File: config.mk
export PLATFORM = asap7
export DESIGN_NAME = multicycle_control_fsm
export DESIGN_NICKNAME = d
export VERILOG_FILES = /design/src/rtl/mc_control_pkg.sv /design/src/rtl/mc_opcode_decoder.sv /design/src/rtl/multicycle_control_fsm.sv
export SDC_FILE = /design/constraint.sdc
export NUM_CORES = 1
export LEC_CHECK = 0
export BUFFER_PORTS_ARGS = -buffer_cell BUFx2_ASAP7_75t_R
export CAP_MARGIN = 20
export CORE_ASPECT_RATIO = 0.7
export CORE_MARGIN = 1
export CORE_UTILIZATION = 50
export CORNER = BC
export CTS_BUF_LIST = BUFx2_ASAP7_75t_R
export DETAILED_ROUTE_END_ITERATION = 10
export GPL_ROUTABILITY_DRIVEN = 0
export PLACE_DENSITY = 0.83
export SLEW_MARGIN = 20
export SYNTH_ARGS = -nofsm -noshare
export SYNTH_HDL_FRONTEND = slang
export SYNTH_HIERARCHICAL = 1
export SYNTH_MINIMUM_KEEP_SIZE = 0
export SYNTH_SLANG_ARGS = --single-unit
File: constraint.sdc
# times in ps, capacitances in fF
create_clock -name clock -period 300 [get_ports clock]
set_input_delay 60 -clock clock [delete_from_list [all_inputs] [get_ports clock]]
set_output_delay 60 -clock clock [all_outputs]
set_load 10 [all_outputs]
File: src/rtl/mc_control_pkg.sv
// ============================================================================
//  Module   : mc_control_pkg
//  Purpose  : Shared types and constants for the multicycle RV32I control unit.
//             The MULDIV_WAIT state only exists when M_MODULE_EN is defined.
//  Revision : 1.0 - initial release
// ============================================================================
`default_nettype none

package mc_control_pkg;

    typedef enum logic [2:0] {
        ST_FETCH       = 3'd0,
        ST_DECODE      = 3'd1,
        ST_EXECUTE     = 3'd2,
        ST_MEM         = 3'd3,
        ST_WRITEBACK   = 3'd4,
`ifdef M_MODULE_EN
        ST_MULDIV_WAIT = 3'd5,
`endif
        ST_ERROR       = 3'd7
    } state_t;

    typedef enum logic [3:0] {
        CLS_LOAD, CLS_STORE, CLS_OP_IMM, CLS_OP, CLS_OP_SEC, CLS_AUIPC,
        CLS_LUI, CLS_BRANCH, CLS_JAL, CLS_JALR, CLS_FENCE, CLS_MULDIV
    } opclass_t;

    localparam logic [2:0] ALU_OP_ZERO      = 3'b000;
    localparam logic [2:0] ALU_OP_ADD       = 3'b001;
    localparam logic [2:0] ALU_OP_DEFAULT   = 3'b010;
    localparam logic [2:0] ALU_OP_SECONDARY = 3'b011;
    localparam logic [2:0] ALU_OP_M         = 3'b101;

    localparam logic [2:0] WB_SEL_ALU = 3'b000;
    localparam logic [2:0] WB_SEL_MEM = 3'b001;
    localparam logic [2:0] WB_SEL_PC4 = 3'b010;
    localparam logic [2:0] WB_SEL_IMM = 3'b011;

    typedef struct packed {
        logic       fetch;
        logic       ir_we;
        logic       pc_we;
        logic       rf_we;
        logic       a_sel;
        logic       b_sel;
        logic [2:0] alu_op;
        logic       jal;
        logic       jalr;
        logic       branch;
        logic       rd;
        logic       wr;
        logic [2:0] wb_sel;
        logic       md_start;
    } ctrl_t;

    // Control word presented while sitting in state st with instruction class cls.
    function automatic ctrl_t ctrl_for(input state_t st, input opclass_t cls);
        ctrl_t c;
        ctrl_t alu;
        alu = '0;
        case (cls)
            CLS_LOAD, CLS_STORE, CLS_JALR: begin alu.b_sel = 1'b1; alu.alu_op = ALU_OP_ADD; end
            CLS_AUIPC, CLS_JAL: begin
                alu.a_sel  = 1'b1;
                alu.b_sel  = 1'b1;
                alu.alu_op = ALU_OP_ADD;
            end
            CLS_OP_IMM: begin alu.b_sel = 1'b1; alu.alu_op = ALU_OP_DEFAULT; end
            CLS_OP:     alu.alu_op = ALU_OP_DEFAULT;
            CLS_OP_SEC: alu.alu_op = ALU_OP_SECONDARY;
            CLS_BRANCH: alu.alu_op = ALU_OP_ADD;
            CLS_MULDIV: alu.alu_op = ALU_OP_M;
            default:    alu.alu_op = ALU_OP_ZERO;
        endcase

        c = '0;
        case (st)
            ST_FETCH:  c.fetch = 1'b1;
            ST_DECODE: c.ir_we = 1'b1;
            ST_EXECUTE: begin
                c          = alu;
                c.md_start = (cls == CLS_MULDIV);
            end
            ST_MEM: begin
                c    = alu;
                c.rd = (cls == CLS_LOAD);
                c.wr = (cls == CLS_STORE);
            end
`ifdef M_MODULE_EN
            ST_MULDIV_WAIT: c = alu;
`endif
            ST_WRITEBACK: begin
                c        = alu;
                c.pc_we  = 1'b1;
                c.jal    = (cls == CLS_JAL);
                c.jalr   = (cls == CLS_JALR);
                c.branch = (cls == CLS_BRANCH);
                c.rf_we  = !(cls == CLS_STORE || cls == CLS_BRANCH || cls == CLS_FENCE);
                case (cls)
                    CLS_LOAD:          c.wb_sel = WB_SEL_MEM;
                    CLS_JAL, CLS_JALR: c.wb_sel = WB_SEL_PC4;
                    CLS_LUI:           c.wb_sel = WB_SEL_IMM;
                    default:           c.wb_sel = WB_SEL_ALU;
                endcase
            end
            default: c = '0;
        endcase
        return c;
    endfunction

endpackage

`default_nettype wire

File: src/rtl/mc_opcode_decoder.sv
// ============================================================================
//  Module   : mc_opcode_decoder
//  Purpose  : Combinational opcode classifier; with M_MODULE_EN, OP with
//             bit30 = 0 and bit25 = 1 is classified as a mul/div op.
//  Revision : 1.0 - initial release
// ============================================================================
`default_nettype none

module mc_opcode_decoder
    import mc_control_pkg::*;
(
    input  logic [6:0] i_opcode,
    input  logic       i_bit_30,
    input  logic       i_bit_25,
    output opclass_t   o_class,
    output logic       o_legal
);

    localparam logic [6:0] OPC_LOAD     = 7'b0000011;
    localparam logic [6:0] OPC_STORE    = 7'b0100011;
    localparam logic [6:0] OPC_OP_IMM   = 7'b0010011;
    localparam logic [6:0] OPC_OP       = 7'b0110011;
    localparam logic [6:0] OPC_AUIPC    = 7'b0010111;
    localparam logic [6:0] OPC_LUI      = 7'b0110111;
    localparam logic [6:0] OPC_BRANCH   = 7'b1100011;
    localparam logic [6:0] OPC_JAL      = 7'b1101111;
    localparam logic [6:0] OPC_JALR     = 7'b1100111;
    localparam logic [6:0] OPC_MISC_MEM = 7'b0001111;

`ifndef M_MODULE_EN
    logic w_unused_bit25;
    assign w_unused_bit25 = i_bit_25;
`endif

    always_comb begin
        o_class = CLS_FENCE;
        o_legal = 1'b1;
        case (i_opcode)
            OPC_LOAD:     o_class = CLS_LOAD;
            OPC_STORE:    o_class = CLS_STORE;
            OPC_OP_IMM:   o_class = CLS_OP_IMM;
            OPC_OP: begin
`ifdef M_MODULE_EN
                if (!i_bit_30 && i_bit_25)
                    o_class = CLS_MULDIV;
                else
`endif
                    o_class = i_bit_30 ? CLS_OP_SEC : CLS_OP;
            end
            OPC_AUIPC:    o_class = CLS_AUIPC;
            OPC_LUI:      o_class = CLS_LUI;
            OPC_BRANCH:   o_class = CLS_BRANCH;
            OPC_JAL:      o_class = CLS_JAL;
            OPC_JALR:     o_class = CLS_JALR;
            OPC_MISC_MEM: o_class = CLS_FENCE;
            default:      o_legal = 1'b0;
        endcase
    end

endmodule

`default_nettype wire

File: src/rtl/multicycle_control_fsm.sv
// ============================================================================
//  Module   : multicycle_control_fsm
//  Purpose  : Multicycle RV32I control sequencer (FETCH/DECODE/EXECUTE/MEM/WB)
//             with memory wait-state timeout; M_MODULE_EN adds mul/div sequencing.
//  Revision : 1.0 - initial release
// ============================================================================
`default_nettype none

module multicycle_control_fsm
    import mc_control_pkg::*;
#(
    parameter int ALU_OP_WIDTH = 3,
    parameter int WB_SEL_WIDTH = 3,
    parameter int MEM_TIMEOUT  = 15
) (
    input  logic                    clock,
    input  logic                    reset,
    input  logic [6:0]              inst_opcode,
    input  logic                    inst_bit_30,
    input  logic                    inst_bit_25,
    input  logic                    mem_ready,
    input  logic                    muldiv_done,
    output logic                    inst_fetch_enable,
    output logic                    ir_write_enable,
    output logic                    pc_write_enable,
    output logic                    regfile_write_enable,
    output logic                    alu_operand_a_select,
    output logic                    alu_operand_b_select,
    output logic [ALU_OP_WIDTH-1:0] alu_op_type,
    output logic                    jal_enable,
    output logic                    jalr_enable,
    output logic                    branch_enable,
    output logic                    data_mem_read_enable,
    output logic                    data_mem_write_enable,
    output logic [WB_SEL_WIDTH-1:0] reg_writeback_select,
    output logic                    muldiv_start,
    output logic                    illegal_inst,
    output logic                    mem_timeout
);

    localparam int c_cnt_w = (MEM_TIMEOUT > 0) ? $clog2(MEM_TIMEOUT + 1) : 1;
    localparam logic [c_cnt_w-1:0] c_wait_limit = c_cnt_w'(MEM_TIMEOUT);

    state_t               r_state;
    opclass_t             r_class;
    ctrl_t                r_ctrl;
    logic [c_cnt_w-1:0]   r_wait_cnt;
    logic                 r_illegal;
    logic                 r_timeout;

    opclass_t             w_class;
    opclass_t             w_next_class;
    state_t               w_next_state;
    logic                 w_legal;
    logic                 w_mem_phase;
    logic                 w_limit;
    logic                 w_count_en;

    mc_opcode_decoder u_decoder (
        .i_opcode (inst_opcode),
        .i_bit_30 (inst_bit_30),
        .i_bit_25 (inst_bit_25),
        .o_class  (w_class),
        .o_legal  (w_legal)
    );

    // A fetch only counts as outstanding once the request has actually been driven.
    assign w_mem_phase  = (r_state == ST_FETCH && r_ctrl.fetch) || (r_state == ST_MEM);
    assign w_limit      = (MEM_TIMEOUT != 0) && (r_wait_cnt == c_wait_limit);
    assign w_count_en   = w_mem_phase && !mem_ready && !w_limit && (MEM_TIMEOUT != 0);
    assign w_next_class = (r_state == ST_DECODE) ? w_class : r_class;

    always_comb begin
        w_next_state = r_state;
        case (r_state)
            ST_FETCH: begin
                if (r_ctrl.fetch) begin
                    if (mem_ready)    w_next_state = ST_DECODE;
                    else if (w_limit) w_next_state = ST_ERROR;
                end
            end
            ST_DECODE: w_next_state = w_legal ? ST_EXECUTE : ST_ERROR;
            ST_EXECUTE: begin
                if (r_class == CLS_LOAD || r_class == CLS_STORE)
                    w_next_state = ST_MEM;
`ifdef M_MODULE_EN
                else if (r_class == CLS_MULDIV)
                    w_next_state = ST_MULDIV_WAIT;
`endif
                else
                    w_next_state = ST_WRITEBACK;
            end
            ST_MEM: begin
                if (mem_ready)    w_next_state = ST_WRITEBACK;
                else if (w_limit) w_next_state = ST_ERROR;
            end
`ifdef M_MODULE_EN
            ST_MULDIV_WAIT: if (muldiv_done) w_next_state = ST_WRITEBACK;
`endif
            ST_WRITEBACK: w_next_state = ST_FETCH;
            default:      w_next_state = ST_ERROR;
        endcase
    end

    always_ff @(posedge clock or posedge reset) begin
        if (reset) begin
            r_state    <= ST_FETCH;
            r_class    <= CLS_FENCE;
            r_ctrl     <= '0;
            r_wait_cnt <= '0;
            r_illegal  <= 1'b0;
            r_timeout  <= 1'b0;
        end else begin
            r_state    <= w_next_state;
            r_class    <= w_next_class;
            r_ctrl     <= ctrl_for(w_next_state, w_next_class);
            r_wait_cnt <= w_count_en ? r_wait_cnt + 1'b1 : '0;
            if (r_state == ST_DECODE && !w_legal)
                r_illegal <= 1'b1;
            if (w_mem_phase && !mem_ready && w_limit)
                r_timeout <= 1'b1;
        end
    end

    assign inst_fetch_enable     = r_ctrl.fetch;
    assign ir_write_enable       = r_ctrl.ir_we;
    assign pc_write_enable       = r_ctrl.pc_we;
    assign regfile_write_enable  = r_ctrl.rf_we;
    assign alu_operand_a_select  = r_ctrl.a_sel;
    assign alu_operand_b_select  = r_ctrl.b_sel;
    assign alu_op_type           = ALU_OP_WIDTH'(r_ctrl.alu_op);
    assign jal_enable            = r_ctrl.jal;
    assign jalr_enable           = r_ctrl.jalr;
    assign branch_enable         = r_ctrl.branch;
    assign data_mem_read_enable  = r_ctrl.rd;
    assign data_mem_write_enable = r_ctrl.wr;
    assign reg_writeback_select  = WB_SEL_WIDTH'(r_ctrl.wb_sel);
    assign illegal_inst          = r_illegal;
    assign mem_timeout           = r_timeout;

`ifdef M_MODULE_EN
    assign muldiv_start = r_ctrl.md_start;
`else
    logic [1:0] w_unused_md;
    assign w_unused_md  = {r_ctrl.md_start, muldiv_done};
    assign muldiv_start = 1'b0;
`endif

endmodule

`default_nettype wire

==> impl_metrics.toml <==
[outcome]
outcome = "complete, no violations"

[clocking]
clockRootBuffer = "BUFx2"
cts_sinks = 29
clkTransAtPathRegs_ps = 19
clock_path_buffers = 2
cts_hold_buffers = 0
cts_resized = 0
cts_buffers = 5
postCtsSetupBuffers = 0
clk_latency_ps = 37
cts_tree = "done"
h-tree-depth = 2

[timing]
tightest_slew_ps = 94.5
period_needed_ps = 252
setup_viol = 0
max-slew-margin-rel = 0.705
finalMaxSlewViolations = 0
finalSetupTns_ps = 0
fin_skew_ps = 3.85
rsz0062_at_grt = "false"
post-route-period-util = 0.841
hold_viol = 0
clock.fmax_ghz = 3.96

[place]
portBuffers = 28
dp_hpwl_um = 321
placed_area_um2 = 28.5

[power_and_ir_drop]
p_leak_uw = 0.0152
p_int_uw = 127
p_sw_uw = 67.0
pwr-share-seq = 0.466
clockPowerShare = 0.412
combPwrFrac = 0.122
power.total_uw = 194
worst_ir_drop_vdd_uv = 2500
p_per_area_nw_per_um2 = 6670
switching_share = 0.345

[setup_path]
worstReg2RegEnd = "alu_operand_a_select$_DFF_PP0_"
crit_path_end_kind = "flip-flop"
start_kind = "input port"
reg2reg_from = "r_state[1]$_DFF_PP0_"
crit_fanout = 8
r2r_slack_ps = 68
crit_end = "regfile_write_enable$_DFF_PP0_"
critPathLaunch = "inst_opcode[6]"
cp.arrival_ps = 276
worstRegToRegCells = 6
crit_type = "input port to flip-flop"
critPathRequiredTime_ps = 324

[synthesis]
seq_area_frac_synth = 0.452
yosys.area.top_type_share = 0.452
yosysTopAreaCell = "DFFASRHQNx1"
syn-cell-area_um2 = 24.3
synth-main-ff-cell = "DFFASRHQNx1"
synthArstFlopShare = 1.00
synth_cell_types = 42
syn_inst = 178
avgSynthCellArea_um2 = 0.137
ys.warnings.count = 33
synthTopCellsByArea = "DFFASRHQNx1, INVx1, AND3x1"
ys_ff_latch = 29

[layout]
fillers = 270
drive_gt1_frac = 0.342
design_area_um2 = 29.1
final_nets = 252
final_cell_mix = "INVx1, BUFx2, DFFASRHQNx1, TIEHIx1, AND3x1"
num_antenna_cells = 0
area_growth_pct = 19.6

[global_route]
grt_pass1_vias = 1569
grt_max_degree = 17
grt_pass1_wl_um = 673
grtUsageTotal = 0.0657
grt_overflow = 0

[routing]
antenna_left = 0
route.vias.total = 1688
route.detailed.drc = 0
routedWlPerCell_um = 1.45
firstDrtPassIters = 3
totalWireLength_um = 408
viasPerCell = 5.99
initialDrtViolationCount = 70

[floorplanning]
fp.dieW_um = 10.3
die_h_um = 7.84
rows = 21
io_pins = 33
start_util = 0.519
fp.dieArea_um2 = 81.0
core_area_um2 = 46.8

[flow_run]
maxCapViolations = 0

[hold_path]
hp-class = "flip-flop to flip-flop"
registers in the layout (all words and copies together), names as in the netlist, 2 cells and up:
| name | cells |
|---|---|
| r_class | 4 |
| r_wait_cnt | 4 |
| alu_op_type | 3 |
| r_state | 3 |
| reg_writeback_select | 2 |
cell type report:
cell class	count	area [um^2]	area share
Clock buffer	6	0.437	0.0150
Clock inverter	2	0.131	0.00451
Inverter	40	2.01	0.0692
Multi-Input combinational cell	102	10.7	0.368
Sequential cell	29	11.0	0.378
Tap cell	42	1.22	0.0421
Tie cell	31	1.36	0.0466
Timing Repair Buffer	30	2.22	0.0762
through the flow:
stage	hold WS [ps]	std cells	setup WS, ps	util
after floorplan	35.9	207	39.4	-
after global placement	37.5	274	12.8	0.609
after detailed placement	37.9	274	10.8	0.609
after CTS	37.9	282	50.8	0.621
after global routing	37.9	282	44.0	0.621
final	37.6	282	47.7	0.621
kinds of logic after synthesis:
kind of cell	share of synthesized area
DFF	0.452
xor gates and xnor gates	0.0132
buffers and inverters	0.104
AOI/OAI and AO/OA	0.129
other	0.00360
and+or+nand+nor	0.299
synthesized netlist by cell type (4+ instances only):
| cell type | number |
|---|---|
| DFFASRHQNx1 | 29 |
| NAND2x1 | 10 |
| OR4x1 | 4 |
| AND3x1 | 15 |
| AND4x1 | 5 |
| OR3x1 | 6 |
| INVx1 | 34 |
| OA21x2 | 4 |
| AO21x2 | 4 |
| AND2x2 | 10 |
| AO21x1 | 7 |
power by group through the flow:
stage | Combinational [uW] | Sequential (uW) | Clock [uW]
CTS | 23.4 | 90.3 | 82.1
floorplan | 17.5 | 93.4 | 0
finish | 23.7 | 90.3 | 80.0
global placement | 23.2 | 93.3 | 0
global route | 25.1 | 90.2 | 86.8
detailed placement | 23.4 | 93.3 | 0
worst min path at each step:
stage	cells after the start	endpoint	slack, ps	from
after detailed placement	1	illegal_inst$_DFFE_PP0P_	38	illegal_inst$_DFFE_PP0P_
after global placement	1	illegal_inst$_DFFE_PP0P_	37	illegal_inst$_DFFE_PP0P_
after floorplan	1	illegal_inst$_DFFE_PP0P_	36	illegal_inst$_DFFE_PP0P_
after CTS	1	illegal_inst$_DFFE_PP0P_	38	illegal_inst$_DFFE_PP0P_
final	1	illegal_inst$_DFFE_PP0P_	38	illegal_inst$_DFFE_PP0P_
after global routing	2	alu_operand_a_select$_DFF_PP0_	38	reset
metal layers:
layer  track usage  vias up  share of wire  routed length (um)
M6               0        0              0                   0
M1               -      681              -                   -
M7               0        -              0                   0
M4          0.0191       25          0.071                  29
M3           0.121       92           0.46                 189
M2           0.149      890           0.41                 166
M5          0.0375        0          0.054                  22
worst max-delay path, stage by stage:
cell	delay [ps]
BUFx2	19
INVx4	8
OR3x2	31
AO221x2	28
AO22x2	19
INVx1	6
AND4x1	22
AO21x2	22
INVx3	12
XNOR2x2	22
NAND2x1	8
AND3x1	18
Note: power is estimated with default switching activity, not from simulation.
